**config.mk**
```make
export PLATFORM = ihp-sg13g2
export DESIGN_NAME = uart_rx
export DESIGN_NICKNAME = d
export VERILOG_FILES = /design/src/rtl/uart_rx.sv
export SDC_FILE = /design/constraint.sdc
export NUM_CORES = 1
export LEC_CHECK = 0
export ABC_AREA = 1
export BUFFER_PORTS_ARGS = -buffer_cell sg13g2_buf_2
export CAP_MARGIN = 20
export CORE_MARGIN = 18
export CORE_UTILIZATION = 55
export CTS_CLUSTER_DIAMETER = 100
export DETAILED_ROUTE_END_ITERATION = 12
export GPL_TIMING_DRIVEN = 0
export MAX_ROUTING_LAYER = Metal4
export PLACE_DENSITY = 0.76
export SYNTH_ARGS = -nofsm -noshare
export SYNTH_HDL_FRONTEND = slang
export SYNTH_SLANG_ARGS = --single-unit
```
**constraint.sdc**
```tcl
create_clock -name clk -period 2.67 [get_ports clk]
set_input_delay 0.1335 -clock clk [delete_from_list [all_inputs] [get_ports clk]]
set_output_delay 0.1335 -clock clk [all_outputs]
set_load 0.005 [all_outputs]
```
**src/rtl/uart_rx.sv**
```systemverilog
// 8N1 UART receiver with 16x oversampling, majority-vote bit decisions,
// a dataAvailable/dataTaken handshake and sticky framing/overrun flags.
module uart_rx (
  input  logic       clk,
  input  logic       reset,
  input  logic       sampleEn,
  input  logic       uartInput,
  input  logic       dataTaken,
  input  logic       clearErrors,
  output logic [7:0] data,
  output logic       dataAvailable,
  output logic       framingError,
  output logic       overrun
);

  typedef enum logic [2:0] {IDLE, START, DATA, STOP, BREAK} state_t;

  state_t      state, state_next;
  logic        sync1, rxSync;
  logic [3:0]  phase, phase_next, tick_phase;
  logic [2:0]  bitCount, bitCount_next;
  logic [7:0]  shreg, shreg_next;
  logic [1:0]  samples;
  logic        decide, bit_val, deliver, frame_err, accept;

  // The detection tick is phase 0; every later sampleEn is numbered by tick_phase.
  assign tick_phase = phase + 4'd1;
  assign decide     = sampleEn && (tick_phase == 4'd9);
  // Phase-7 and phase-8 samples are held; the phase-9 sample is rxSync itself.
  assign bit_val    = (samples[1] & samples[0]) | (samples[1] & rxSync) |
                      (samples[0] & rxSync);
  assign accept     = deliver && (!dataAvailable || dataTaken);

  // NOTE: sequential state uses non-blocking assignments so every flop samples
  // pre-edge values; combinational next-state logic stays in always_comb.
  always_ff @(posedge clk or posedge reset) begin
    if (reset) begin
      sync1         <= 1'b1;
      rxSync        <= 1'b1;
      state         <= IDLE;
      phase         <= 4'd0;
      bitCount      <= 3'd0;
      shreg         <= 8'h00;
      samples       <= 2'b11;
      data          <= 8'h00;
      dataAvailable <= 1'b0;
      framingError  <= 1'b0;
      overrun       <= 1'b0;
    end else begin
      sync1    <= uartInput;
      rxSync   <= sync1;
      state    <= state_next;
      phase    <= phase_next;
      bitCount <= bitCount_next;
      shreg    <= shreg_next;
      if (sampleEn && (tick_phase == 4'd7 || tick_phase == 4'd8))
        samples <= {samples[0], rxSync};
      if (accept) begin
        data          <= shreg;
        dataAvailable <= 1'b1;
      end else if (dataTaken) begin
        dataAvailable <= 1'b0;
      end
      // Set has priority over a coincident clear.
      framingError <= frame_err | (framingError & ~clearErrors);
      overrun      <= (deliver & ~accept) | (overrun & ~clearErrors);
    end
  end

  // NOTE: every always_comb output gets a default first, so no path can infer a latch.
  always_comb begin
    state_next    = state;
    phase_next    = sampleEn ? tick_phase : phase;
    bitCount_next = bitCount;
    shreg_next    = shreg;
    deliver       = 1'b0;
    frame_err     = 1'b0;
    case (state)
      IDLE:
        if (sampleEn && !rxSync) begin
          state_next = START;
          phase_next = 4'd0;
        end
      START:
        if (decide) begin
          if (bit_val) begin
            state_next = IDLE;
          end else begin
            state_next    = DATA;
            bitCount_next = 3'd0;
          end
        end
      DATA:
        if (decide) begin
          shreg_next = {bit_val, shreg[7:1]};
          if (bitCount == 3'd7) state_next = STOP;
          else                  bitCount_next = bitCount + 3'd1;
        end
      STOP:
        if (decide) begin
          if (bit_val) begin
            state_next = IDLE;
            deliver    = 1'b1;
          end else begin
            state_next = BREAK;
            frame_err  = 1'b1;
          end
        end
      BREAK:
        if (sampleEn && rxSync) state_next = IDLE;
      default: state_next = IDLE;
    endcase
  end

endmodule

```
* After elaboration in Yosys (flattened, before gate mapping) *
Cells that the tools add are included.

operators by class
  bitwise logic cells = 12
  eq/ne operators = 16
  muxes and demuxes = 25
  add/subtract/negate cells = 2
  reduce and logical (&&, ||, !) cells = 15

operators by type and width
  kind                   number
  $mux W3                11
  $ne A2 B2 Y1 const B   8
  $pmux W3 S5            1
  $mux W4                3
  $eq A4 B4 Y1 const B   2
  $mux W1                8
  $and A1 B1 Y1          6
  $eq A3 B2 Y1 const B   2
  $eq A3 B3 Y1 const B   2
  $pmux W3 S2            1
  $reduce_and A6 Y1      1
  $logic_and A1 B1 Y1    5
  $reduce_and A5 Y1      1
  $add A4 B1 Y4 const B  1
  $eq A4 B3 Y1 const B   1
  $or A1 B1 Y1           4
  $reduce_bool A2 Y1     2
  $add A3 B1 Y3 const B  1
  $eq A3 B1 Y1 const B   1
  $logic_not A3 Y1       1
  $logic_not A1 Y1       2
  $logic_or A1 B1 Y1     2
  $mux W2                1
  $not A1 Y1             2
  $reduce_and A2 Y1      1

word-level totals
  flip-flop bits (word level) = 33
  output and inout bits = 11
  logic and storage cells = 81
  bits of input ports = 6

* Longest topological paths before layout *
  depth in word-level cells = 10
  depth in mapped cells = 10
  mapped depth without buffers = 9

* Worst setup path before layout *
Ideal clock, no wire load.

  path type = register -> register
  start point = register phase[2]
  end point = register data[1]
  clock period less this slack = 1.098 ns
  path buffers = 2
  library setup time = 0.126 ns
  cell stages (with the launch flop) = 9
  slack = 1.572 ns
  arrival time = 0.972 ns
  required time = 2.544 ns
  path through = dfrbpq_1 nand2_2 o21ai_1 nand3_1 inv_2 nand3_1 buf_4 buf_16 o21ai_1

on the way
  word-level cells in the longest chain between the ends = 6

RTL lines
  what                      RTL line  source
  start: declaration        20        logic [3:0] phase, phase_next, tick_phase;
  start signal: assignment  53        phase <= phase_next;
  $add A4 B1 Y4             27        assign tick_phase = phase + 4'd1;
  $eq A4 B4 Y1              28        assign decide = sampleEn && (tick_phase == 4'd9);
  $logic_and A1 B1 Y1       28
  $mux W1                   100       if (decide) begin
  $mux W1                   78        case (state)
  $logic_and A1 B1 Y1       32        assign accept = deliver && (!dataAvailable || dataTaken);
  end signal: assignment    59        data <= shreg;
  end: declaration          10        output logic [7:0] data,

No other way between the ends.
A chain may end at the register's enable or synchronous reset.

* Worst setup path in the final report *
  start point = register phase[2]
  end point = register shreg[0]

on the way
  word-level cells in the longest chain between the ends = 4

RTL lines
  what                                RTL line  source
  $add A4 B1 Y4                       27
  $eq A4 B4 Y1                        28
  $logic_and A1 B1 Y1                 28
  $reduce_and A2 Y1 (no source line)  n/a
  end signal: assignment              55        shreg <= shreg_next;
  end: declaration                    22        logic [7:0] shreg, shreg_next;

No other way between the ends.

==> flow_metrics.tcl <==
set metrics [dict create \
    status "complete, no violations" \
    leakage_nw 121 \
    postCtsSetupRepairBufs 0 \
    row_count 18 \
    synth_cell_types 22 \
    overflow 0 \
    vias_per_cell 5.54 \
    fin_util_pct 65.3 \
    initialDrtViolationCount 52 \
    clk_latency_ns 0.22 \
    finalPower_w 0.00139 \
    worstHoldEndpoint "sync1$_DFF_PP1_" \
    grt_busiest_layer "Metal2" \
    arrival_ns 1.64 \
    clockRootBuffer "buf_4" \
    drive_gt1_share_pct 16.7 \
    hold_class "input port to register" \
    fin_crit_sh_pct 58.6 \
    grt_max_degree 9 \
    peakVddDrop_uv 3110 \
    power_density_nw_per_um2 443 \
    nNetsFinal 211 \
    worstHoldStart "uartInput" \
    grt_use_total_pct 7.68 \
    antenna_cells 0 \
    htree_levels 3 \
    reg2regPathDepth 8 \
    fp.dieH_um 107 \
    grt_antenna_before_repair 0 \
    crit_chain "nand2_2 > o21ai_1 > nand3_1 > nor2_2 > buf_8 > buf_1 > nand2_2 > o21ai_1" \
    r2r-start "phase[2]$_DFF_PP0_" \
    metal4_usage_pct 0 \
    syn_inst 171 \
    r2r_slack_ns 1.11 \
    worstReg2RegEnd "shreg[0]$_DFFE_PP0P_" \
    maxCapViolCount 0 \
    relSlewSlack_pct 85.5 \
    place_area_um2 2960 \
    cts_buffer_depth 2 \
    whs_ns 0.0253 \
    vias 1163 \
    io_pins 17 \
    yosys_warnings 1 \
    synth_nets 177 \
    crit_type "register to register" \
    place_congestion 0.559 \
    tns_ns 0 \
    n_tap_cell 0 \
    ctsResizeCount 0 \
    ys_ff_latch 33 \
    max_freq_mhz 640 \
    maxSlewViolCount 0 \
    critical_path.top_delay_family "simple AND/OR/NAND/NOR gates" \
    period_needed_ns 1.56 \
    die_area_um2 11400 \
    routed_wl_um 4110 \
    grt_pass1_vias 1232 \
    numCtsBuffers 9 \
    place_hpwl_um 3110 \
    metal2_usage_pct 13.3 \
    grtUsagemetal3_pct 9.25 \
    min_path_cells 2 \
    initial_utilization_pct 57.7 \
    routedWlPerCell_um 19.6 \
    die_w_um 107 \
    rsz0062_at_grt "no" \
    setup-violations-final 0 \
    skew_ns 0.00571 \
    synth_area_um2 2770 \
    grt_pass1_wl_um 6800 \
    numPortBuffers 16 \
    dr.pass1.iters 4 \
    final_cell_area_um2 3130 \
    worst_path_largest_cell_delay_ns 0.29 \
    drc 0 \
    crit_fanout 8 \
    clock-sinks 33 \
    hold_violations 0 \
    yosysSeqAreaShare_pct 58.4 \
    worstPathBufferInverterCount 2 \
    path_clk_slew_ns 0.04 \
    area_delta_synth_final_pct 13.2 \
    slowest_stage "nand3_1" \
    core_um2 4800 \
    endpoint_kind "register" \
    ant_nets 0 \
    drv_fanout 0 \
    synth_area_per_cell_um2 16.2 \
    cp.required_ns 2.75 \
    start_kind "register" \
    cts_tree "done" \
    worstMarginPinSlew_ns 0.362 \
    cts_hold_buf 0 \
]
-- cell usage in the layout, fill, tap and decap left out --
master,synthesis,routed
buf_4,1,10
nor2b_1,1,1
a21oi_2,1,1
inv_2,1,1
a21oi_1,4,4
or2_1,1,1
buf_2,0,16
o21ai_1,24,24
buf_16,1,1
dfrbpq_1,33,33
nand4_1,3,3
nand3_1,8,8
nor3_1,5,5
and2_1,1,1
nor2_2,2,2
nand2_1,43,43
buf_8,1,1
nand2b_1,4,4
and3_1,1,1
nand2_2,3,3
buf_1,0,7
inv_1,24,31
nor2_1,8,8
nor4_1,1,1
-- logic make-up (layout without fill, tap and decap cells) --
group           after synthesis  count (layout)  share of synthesized area, %
compound gates               29              29                          9.70
buf+inv                      28              67                          7.99
flops                        33              33                          58.4
simple gates                 81              81                          23.9
-- synth_stat cells --
cell type  count  area [um^2]
nand2_1       43          312
dfrbpq_1      33         1620
inv_1         24          131
o21ai_1       24          218
nand3_1        8         72.6
nor2_1         8         58.1
nor3_1         5         45.4
a21oi_1        4         36.3
nand2b_1       4         36.3
nand2_2        3         32.7
nand4_1        3         32.7
nor2_2         2         21.8
a21oi_2        1         14.5
and2_1         1         9.07
and3_1         1         12.7
buf_16         1         45.4
buf_4          1         14.5
buf_8          1         23.6
inv_2          1         7.26
nor2b_1        1         9.07
nor4_1         1         10.9
or2_1          1         9.07
-- worst max-delay path by stage --
stage	to	slack, ns	startpoint	cells past startpoint
after global placement	shreg[1]$_DFFE_PP0P_	1.42	phase[2]$_DFF_PP0_	7
after CTS	shreg[0]$_DFFE_PP0P_	1.14	phase[2]$_DFF_PP0_	8
final	shreg[0]$_DFFE_PP0P_	1.11	phase[2]$_DFF_PP0_	8
after detailed placement	shreg[0]$_DFFE_PP0P_	1.15	phase[2]$_DFF_PP0_	8
after global routing	shreg[0]$_DFFE_PP0P_	1.02	phase[2]$_DFF_PP0_	8
after floorplan	data[1]$_DFFE_PP0P_	1.57	phase[2]$_DFF_PP0_	8
-- routing by layer --
layer	routed length (um)	vias up
Metal1	-	645
Metal2	2150	505
Metal3	1890	13
Metal4	68	0
Metal5	0	-
-- stage by stage --
stage | worst slack, ns | cells
after floorplan | 1.57 | 171
after global placement | 1.42 | 187
after detailed placement | 1.15 | 194
after CTS | 1.14 | 210
after global routing | 1.02 | 210
final | 1.11 | 210
-- where the power goes --
group | switching (W) | internal (W)
clock | 0.000121 | 0.000131
sequential | 0.0000560 | 0.000835
combinational | 0.000148 | 0.0000974
-- state kept, by name, indices dropped and copies added (netlist names), 2 cells and up --
name,cells
data,8
shreg,8
phase,4
bitCount,3
state,3
samples,2
-- final cells by class --
class | count | area [um^2]
fillers | 244 | 1670
repair buffers | 23 | 196
multi-input cells | 110 | 931
clock inverters | 7 | 38.1
clock buffers | 9 | 131
inverters | 25 | 138
flip-flops and latches | 33 | 1620
plain buffers | 3 | 83.5
(Power assumes the default switching activity.)
